## src/rtl/hilo_muldiv_ctrl.sv

```systemverilog
// ---------------------------------------------------------------------------
// hilo_muldiv_ctrl
//
// Owns the HI/LO architectural registers and sequences every write to them:
// single-cycle MULT/MULTU, iterative restoring DIV/DIVU, and MTHI/MTLO.
// The block sits beside EX and stalls the pipeline through busy while a
// multi-cycle operation is in flight. Its hi/lo outputs feed the write-back
// select path for MFHI/MFLO.
//
// Ports
//   clk        core clock, all state updates on the rising edge
//   resetn     asynchronous, active-low reset
//   req_valid  request present this cycle
//   req_op     000 MULT, 001 MULTU, 010 DIV, 011 DIVU, 100 MTHI, 101 MTLO
//   src_a      rs value (dividend / multiplicand / MTHI-MTLO data)
//   src_b      rt value (divisor / multiplier)
//   flush      abort any in-flight operation and drop a same-cycle request
//   busy       high while the sequencer is not idle
//   done       one-cycle pulse when a MULT/DIV result is committed
//   hi, lo     current HI / LO register contents
// ---------------------------------------------------------------------------
module hilo_muldiv_ctrl #(
    parameter int DATA_W = 32
) (
    input  logic              clk,
    input  logic              resetn,
    input  logic              req_valid,
    input  logic [2:0]        req_op,
    input  logic [DATA_W-1:0] src_a,
    input  logic [DATA_W-1:0] src_b,
    input  logic              flush,
    output logic              busy,
    output logic              done,
    output logic [DATA_W-1:0] hi,
    output logic [DATA_W-1:0] lo
);

    localparam int CNT_W = $clog2(DATA_W + 1);

    localparam logic [2:0] OP_MULT  = 3'b000;
    localparam logic [2:0] OP_MULTU = 3'b001;
    localparam logic [2:0] OP_DIV   = 3'b010;
    localparam logic [2:0] OP_DIVU  = 3'b011;
    localparam logic [2:0] OP_MTHI  = 3'b100;
    localparam logic [2:0] OP_MTLO  = 3'b101;

    typedef enum logic [1:0] {
        ST_IDLE,
        ST_MUL,
        ST_DIV,
        ST_FIX
    } state_t;

    state_t              state_reg, state_next;
    logic [DATA_W-1:0]   hi_reg, hi_next;
    logic [DATA_W-1:0]   lo_reg, lo_next;
    logic                done_reg, done_next;
    logic [CNT_W-1:0]    cnt_reg, cnt_next;
    // opa: multiplicand, or dividend magnitude shifting out while quotient
    // bits shift in. opb: multiplier, or divisor magnitude.
    logic [DATA_W-1:0]   opa_reg, opa_next;
    logic [DATA_W-1:0]   opb_reg, opb_next;
    logic                sgn_reg, sgn_next;
    logic [DATA_W:0]     rem_reg, rem_next;
    logic                q_neg_reg, q_neg_next;
    logic                r_neg_reg, r_neg_next;
    logic                dz_reg, dz_next;

    // Request-side helpers
    logic                req_signed;
    logic [DATA_W-1:0]   a_mag;
    logic [DATA_W-1:0]   b_mag;

    // Datapath helpers
    logic [2*DATA_W-1:0] a_ext;
    logic [2*DATA_W-1:0] b_ext;
    logic [2*DATA_W-1:0] product;
    logic [DATA_W+1:0]   rem_shift;
    logic [DATA_W+1:0]   diff;
    logic                take;
    logic [DATA_W-1:0]   quo_fix;
    logic [DATA_W-1:0]   rem_fix;

    assign req_signed = ~req_op[0];
    assign a_mag = (req_signed && src_a[DATA_W-1]) ? (~src_a + 1'b1) : src_a;
    assign b_mag = (req_signed && src_b[DATA_W-1]) ? (~src_b + 1'b1) : src_b;

    // Sign-extend (or zero-extend) to 2*DATA_W; the truncated product of the
    // extended operands is the exact two's-complement result either way.
    assign a_ext   = {{DATA_W{sgn_reg & opa_reg[DATA_W-1]}}, opa_reg};
    assign b_ext   = {{DATA_W{sgn_reg & opb_reg[DATA_W-1]}}, opb_reg};
    assign product = a_ext * b_ext;

    // One restoring step: shift the next dividend bit into the partial
    // remainder and subtract the divisor; a clear top bit means no borrow.
    assign rem_shift = {rem_reg, opa_reg[DATA_W-1]};
    assign diff      = rem_shift - {2'b00, opb_reg};
    assign take      = ~diff[DATA_W+1];

    assign quo_fix = q_neg_reg ? (~opa_reg + 1'b1) : opa_reg;
    assign rem_fix = r_neg_reg ? (~rem_reg[DATA_W-1:0] + 1'b1) : rem_reg[DATA_W-1:0];

    always_comb begin
        state_next = state_reg;
        hi_next    = hi_reg;
        lo_next    = lo_reg;
        done_next  = 1'b0;
        cnt_next   = cnt_reg;
        opa_next   = opa_reg;
        opb_next   = opb_reg;
        sgn_next   = sgn_reg;
        rem_next   = rem_reg;
        q_neg_next = q_neg_reg;
        r_neg_next = r_neg_reg;
        dz_next    = dz_reg;

        case (state_reg)
            ST_IDLE: begin
                if (req_valid && !flush) begin
                    case (req_op)
                        OP_MTHI: hi_next = src_a;
                        OP_MTLO: lo_next = src_a;
                        OP_MULT, OP_MULTU: begin
                            opa_next   = src_a;
                            opb_next   = src_b;
                            sgn_next   = req_signed;
                            state_next = ST_MUL;
                        end
                        OP_DIV, OP_DIVU: begin
                            opa_next   = a_mag;
                            opb_next   = b_mag;
                            sgn_next   = req_signed;
                            rem_next   = '0;
                            cnt_next   = '0;
                            q_neg_next = req_signed & (src_a[DATA_W-1] ^ src_b[DATA_W-1]);
                            r_neg_next = req_signed & src_a[DATA_W-1];
                            dz_next    = (src_b == '0);
                            state_next = ST_DIV;
                        end
                        default: ;
                    endcase
                end
            end

            ST_MUL: begin
                if (flush) begin
                    state_next = ST_IDLE;
                end else begin
                    hi_next    = product[2*DATA_W-1:DATA_W];
                    lo_next    = product[DATA_W-1:0];
                    done_next  = 1'b1;
                    state_next = ST_IDLE;
                end
            end

            ST_DIV: begin
                // DATA_W quotient-bit steps at counts 0..DATA_W-1, then one
                // more cycle at count DATA_W before FIX, so the commit lands
                // DATA_W+2 edges after the accept edge.
                if (flush) begin
                    state_next = ST_IDLE;
                end else if (cnt_reg == CNT_W'(DATA_W)) begin
                    state_next = ST_FIX;
                end else begin
                    rem_next = take ? diff[DATA_W:0] : rem_shift[DATA_W:0];
                    opa_next = {opa_reg[DATA_W-2:0], take};
                    cnt_next = cnt_reg + CNT_W'(1);
                end
            end

            ST_FIX: begin
                if (flush) begin
                    state_next = ST_IDLE;
                end else begin
                    // A zero divisor still reports completion but leaves
                    // HI/LO untouched.
                    if (!dz_reg) begin
                        lo_next = quo_fix;
                        hi_next = rem_fix;
                    end
                    done_next  = 1'b1;
                    state_next = ST_IDLE;
                end
            end

            default: state_next = ST_IDLE;
        endcase
    end

    always_ff @(posedge clk or negedge resetn) begin
        if (!resetn) begin
            state_reg <= ST_IDLE;
            hi_reg    <= '0;
            lo_reg    <= '0;
            done_reg  <= 1'b0;
            cnt_reg   <= '0;
            opa_reg   <= '0;
            opb_reg   <= '0;
            sgn_reg   <= 1'b0;
            rem_reg   <= '0;
            q_neg_reg <= 1'b0;
            r_neg_reg <= 1'b0;
            dz_reg    <= 1'b0;
        end else begin
            state_reg <= state_next;
            hi_reg    <= hi_next;
            lo_reg    <= lo_next;
            done_reg  <= done_next;
            cnt_reg   <= cnt_next;
            opa_reg   <= opa_next;
            opb_reg   <= opb_next;
            sgn_reg   <= sgn_next;
            rem_reg   <= rem_next;
            q_neg_reg <= q_neg_next;
            r_neg_reg <= r_neg_next;
            dz_reg    <= dz_next;
        end
    end

    assign busy = (state_reg != ST_IDLE);
    assign done = done_reg;
    assign hi   = hi_reg;
    assign lo   = lo_reg;

endmodule

```

## config.mk

```make
export PLATFORM = ihp-sg13g2
export DESIGN_NAME = hilo_muldiv_ctrl
export DESIGN_NICKNAME = d
export VERILOG_FILES = /design/src/rtl/hilo_muldiv_ctrl.sv
export SDC_FILE = /design/constraint.sdc
export NUM_CORES = 2
export LEC_CHECK = 0
export ABC_AREA = 1
export BUFFER_PORTS_ARGS = -buffer_cell sg13g2_buf_2
export CORE_ASPECT_RATIO = 1.4
export CORE_MARGIN = 20
export CORE_UTILIZATION = 25
export CTS_CLUSTER_DIAMETER = 60
export DETAILED_ROUTE_END_ITERATION = 12
export PLACE_DENSITY_LB_ADDON = 0.05
export SLEW_MARGIN = 40
export SYNTH_ARGS = -nofsm -noshare
export SYNTH_HDL_FRONTEND = slang
export SYNTH_SLANG_ARGS = --single-unit
```

## constraint.sdc

```tcl
create_clock -name clk -period 6.2 [get_ports clk]
set_input_delay 0 -clock clk [delete_from_list [all_inputs] [get_ports clk]]
set_output_delay 0 -clock clk [all_outputs]
set_load 0.03 [all_outputs]
```

* Word level (Yosys, flattened, before mapping)
Cells that the tools add are included.
Word-level totals: register bits 174, input port bits 71
Cells by class: eq/ne operators 20, bitwise operators 11, multipliers 1, reduce and logical (&&, ||, !) cells 23, mux-type cells 40, add/subtract/negate cells 6
Operators with widths (count):
- $mux 32 | 17
- $pmux 32 s2 | 3
- $pmux 32 s3 | 2
- $mux 33 | 5
- $add 32x1->32 const B | 4
- $not 32->32 | 4
- $pmux 33 s2 | 1
- $mul 33x33->64 | 1
- $sub 34x32->34 | 1
- $logic_not 32->1 | 1
- $mux 6 | 4
- $ne 2x2->1 const B | 6
- $pmux 6 s2 | 1
- $reduce_and 3->1 | 4
- $reduce_and 6->1 | 2
- $reduce_and 5->1 | 2
- $add 6x1->6 const B | 1
- $eq 3x2->1 const B | 2
- $eq 3x3->1 const B | 2
- $eq 6x6->1 const B | 1
- $mux 2 | 3
- $ne 2x1->1 const B | 3
- $pmux 2 s3 | 1
- $reduce_bool 2->1 | 3
- 17 further kinds | 27

* Logic depth before layout (Yosys ltp)
depth in word-level cells 6, depth in mapped cells 88

* Worst setup path after synthesis
OpenSTA, ideal clock, no wires.
kind register -> register, start point register opb_reg[5], end point register hi_reg[31], in the netlist hi[31], path slack 1.048 ns, stages on the path, launching flop included 82, buffers on the path 12, data required time 6.077 ns, period minus slack after synthesis 5.152 ns, arrival time 5.028 ns, cell sequence dfrbpq_1 -> buf_16 -> nand2_2 -> inv_2 -> nand2_1 -> nand3_1 -> buf_2 -> nand3_1 -> nand3_1 -> buf_4 -> nand2_1 -> nand2_2 -> nand2_1 -> nand2b_2 -> buf_4 -> nand2_1 -> nand2_1 -> nand3_1 -> [... 46 more ...] -> nand2_1 -> nand2_2 -> nand2_2 -> nand2_2 -> nand2_2 -> nand2_2 -> nand3_1 -> nand2_2 -> nand2_2 -> nand2_2 -> nand2_2 -> nand2_2 -> nand2_2 -> nand2_2 -> nand2_2 -> nand3_1 -> nand3_1 -> a21oi_1
On the way: cells in the longest elaborated chain, start to end 3
Ends and longest elaborated chain:
- start, declared | line 62 | logic [DATA_W-1:0] opb_reg, opb_next;
- start signal, assigned | line 211 | opb_reg <= opb_next;
- $mul 33x33->64 | line 92 | assign product = a_ext * b_ext;
- $mux 32 | line 146 | if (flush) begin
- $pmux 32 s3 | line 117 | case (state_reg)
- end signal, assigned | line 206 | hi_reg <= hi_next;
- end, declared | line 55 | logic [DATA_W-1:0] hi_reg, hi_next;
Every way passes these cells. The select of a mux whose other input is x is not followed. A chain may end at the register's enable or synchronous reset.

* Worst setup path after layout
start point register opa_reg[11], end point register hi_reg[28], in the netlist hi[28]
On the way: cells in the longest elaborated chain, start to end 3
Ends and longest elaborated chain:
- start, declared | line 61 | logic [DATA_W-1:0] opa_reg, opa_next;
- start signal, assigned | line 210 | opa_reg <= opa_next;
- $mul 33x33->64 | line 92
- $mux 32 | line 146
- $pmux 32 s3 | line 117
Every way passes these cells. The select of a mux whose other input is x is not followed.

==> flow_metrics.py <==
metrics = {
    "timing": {
        "min_period_ns": 5.96,
        "setup-violations-final": 0,
        "rsz0062_at_grt": "true",
        "max_freq_ghz": 0.168,
        "worst_pin_slew_ns": 1.14,
        "fin_worst_skew_ns": 0.0282,
        "setup_slack_ns": 0.243,
        "finalCritPeriodShare_pct": 96.1,
        "slew_headroom_pct": 54.7,
        "drv_fanout": 1,
        "finalHoldViolCount": 0,
        "slew_violations": 0,
    },
    "detailed_routing": {
        "wl_metal3_um": 132000,
        "wl_metal4_um": 15900,
        "wl_per_cell_um": 30.4,
        "wl_metal2_um": 211000,
        "postRouteAntennaNets": 0,
        "dr.pass1.iters": 5,
        "dr_total_vias": 65900,
        "wirelength_um": 360000,
        "drt_iter0_drc": 3569,
        "drc": 0,
        "viasPerCell": 5.57,
    },
    "logic_synthesis": {
        "syn_inst": 9655,
        "ys_seq_elements": 174,
        "synth_area_leaders": "xor2_1, xnor2_1, nand2_1",
        "yosys.cell_types.count": 39,
        "synth_warnings": 1,
        "ys_seq_area_share_pct": 8.35,
        "syn_area_per_cell_um2": 10.6,
        "syn_nets": 9726,
        "yosysTopAreaCell": "xor2_1",
        "syn_area_um2": 102000,
        "netlist.area_leader.share_pct": 18.1,
    },
    "outcome": {
        "status": "finished with violations",
        "violations": "fanout limit",
    },
    "finish": {
        "drive_above_1_share_pct": 8.22,
        "largest_reg_flops": 33,
        "mostFrequentLayoutCells": "buf_1, nand2_1, xor2_1",
        "nNetsFinal": 11900,
        "syn2layout_area_growth_pct": 18.2,
        "final_common_cell": "buf_1",
    },
    "setup_path": {
        "slowest_stage": "dfrbpq_2",
        "path_depth": 63,
        "cp_top_family": "XOR/XNOR gates",
        "cp-end-kind": "register",
        "cp_max_fo": 5,
        "required_ns": 6.39,
        "cpMostUsedCell": "nand2_2",
        "arrival_ns": 6.14,
        "critPathLaunchType": "register",
        "worstSetupStartpoint": "opa_reg[11]",
        "critPathBufInv": 4,
        "path_class": "reg -> reg",
        "slowest_delay_ns": 0.22,
        "reg2reg_from": "opa_reg[11]",
        "reg2regPathDepth": 63,
    },
    "hold_path": {
        "whs_path_depth": 4,
        "hp-start": "src_a[16]",
        "hold_path.class": "in -> reg",
    },
    "die": {
        "die_y_um": 796,
        "tap_cells": 0,
        "num_rows": 199,
        "io_pins": 137,
        "die_w_um": 580,
        "start_util_pct": 25.1,
        "coreArea_um2": 406000,
        "die_area_um2": 462000,
    },
    "cts": {
        "numCtsBuffers": 49,
        "htree_num_levels": 5,
        "cts.clk_slew.worst_paths_ns": 0.03,
        "cts_tree": "done",
        "clockBufferDepth": 3,
        "cts.sinks": 174,
        "clock_latency_ns": 0.33,
        "root_buffer": "buf_16",
    },
    "placed_design": {
        "place_ws_ns": -0.110,
        "io_buffers": 136,
        "dpl.hpwl_um": 320000,
        "gp_congestion": 0.489,
    },
    "grt": {
        "antenna_found_initial": 13,
        "grt_pass1_wl_um": 506000,
        "grt_max_degree": 17,
        "grt_pass1_vias": 63300,
        "grt_overflow": 0,
        "grt_usage_pct": 9.79,
    },
    "flow_run": {
        "cap_violations": 0,
    },
}
cells in the mapped netlist:
cell type,number
a22oi_1,155
nor4_1,3
nand3b_1,27
nor2b_1,181
nand2b_2,19
a21oi_1,744
nor4_2,1
dfrbpq_1,174
nand3_1,319
buf_8,36
buf_16,38
buf_2,65
nor3_1,67
or2_1,13
and2_1,353
a221oi_1,36
nand2b_1,294
xor2_1,1273
and2_2,2
nand2_1,1604
inv_1,982
and3_1,14
nand4_1,35
mux2_1,2
nor2b_2,4
inv_4,3
nor2_2,24
a21o_1,288
nor2_1,823
a21o_2,1
buf_1,384
or3_1,1
xnor2_1,866
a21oi_2,13
buf_4,49
inv_2,27
o21ai_1,463
or2_2,2
nand2_2,270
worst paths after layout:
check                                   end  slack, ns
max in group asynchronous            lo[20]       4.37
min in group asynchronous             lo[7]       0.29
worst min register to register       lo[11]       0.30
worst max register to register       hi[28]       0.24
worst min-delay path            opa_reg[16]       0.06
worst max-delay path                 hi[28]       0.24
per-stage QoR:
stage / instance area [µm²] / instances / util [%] / TNS, ns / hold WS, ns
3_3_place_gp: 116000 / 11600 / 28.6 / -0.270 / 0.157
4_1_cts: 119000 / 11700 / 29.3 / 0 / 0.00759
6_report: 121000 / 11800 / 29.7 / 0 / 0.0563
2_1_floorplan: 102000 / 9655 / - / 0 / 0.0651
3_5_place_dp: 116000 / 11600 / 28.6 / -0.367 / 0.163
5_1_grt: 121000 / 11800 / 29.7 / -2.17 / 0.0288
tightest hold or removal path, stage by stage:
cell	delay, ns
buf_2	0.09
xnor2_1	0.09
o21ai_1	0.06
o21ai_1	0.05
area by class of cell:
class / instances / area [µm²]
multi-input combinational: 7897 / 81600
fill: 29100 / 285000
clock inverter: 14 / 76.2
timing repair buffer: 2695 / 22600
clock buffer: 49 / 2220
inverter: 1012 / 5580
sequential: 174 / 8550
antenna: 3 / 16.3
kinds of logic after synthesis:
| logic type | share of synthesized area (%) |
|---|---|
| and+or+nand+nor | 32.6 |
| xor gates and xnor gates | 30.4 |
| AOI/OAI and AO/OA | 16.7 |
| buffers and inverters | 12.0 |
| DFF | 8.35 |
| muxes | 0.0355 |
routing by layer:
metal / vias up / share of wire (%) / GRT usage (%)
Metal4: 18 / 4.4 / 0.307
Metal1: 34500 / - / -
Metal2: 29800 / 59 / 26.8
Metal3: 1531 / 37 / 13.3
Metal5: - / 0.093 / 0
repair_timing:
| item | in CTS | in global routing |
|---|---|---|
| resized for setup | 1 | 139 |
| endpoints found under the setup margin | 3 | 25 |
| hold buffers | 54 | 0 |
| pin swaps | 0 | 157 |
| setup buffers | 0 | 108 |
| endpoints found under the hold margin | 43 | 0 |
Power is left out: the tool's default activity adds up to more than one toggle a clock period on the data nets, which glitch-free logic cannot reach.
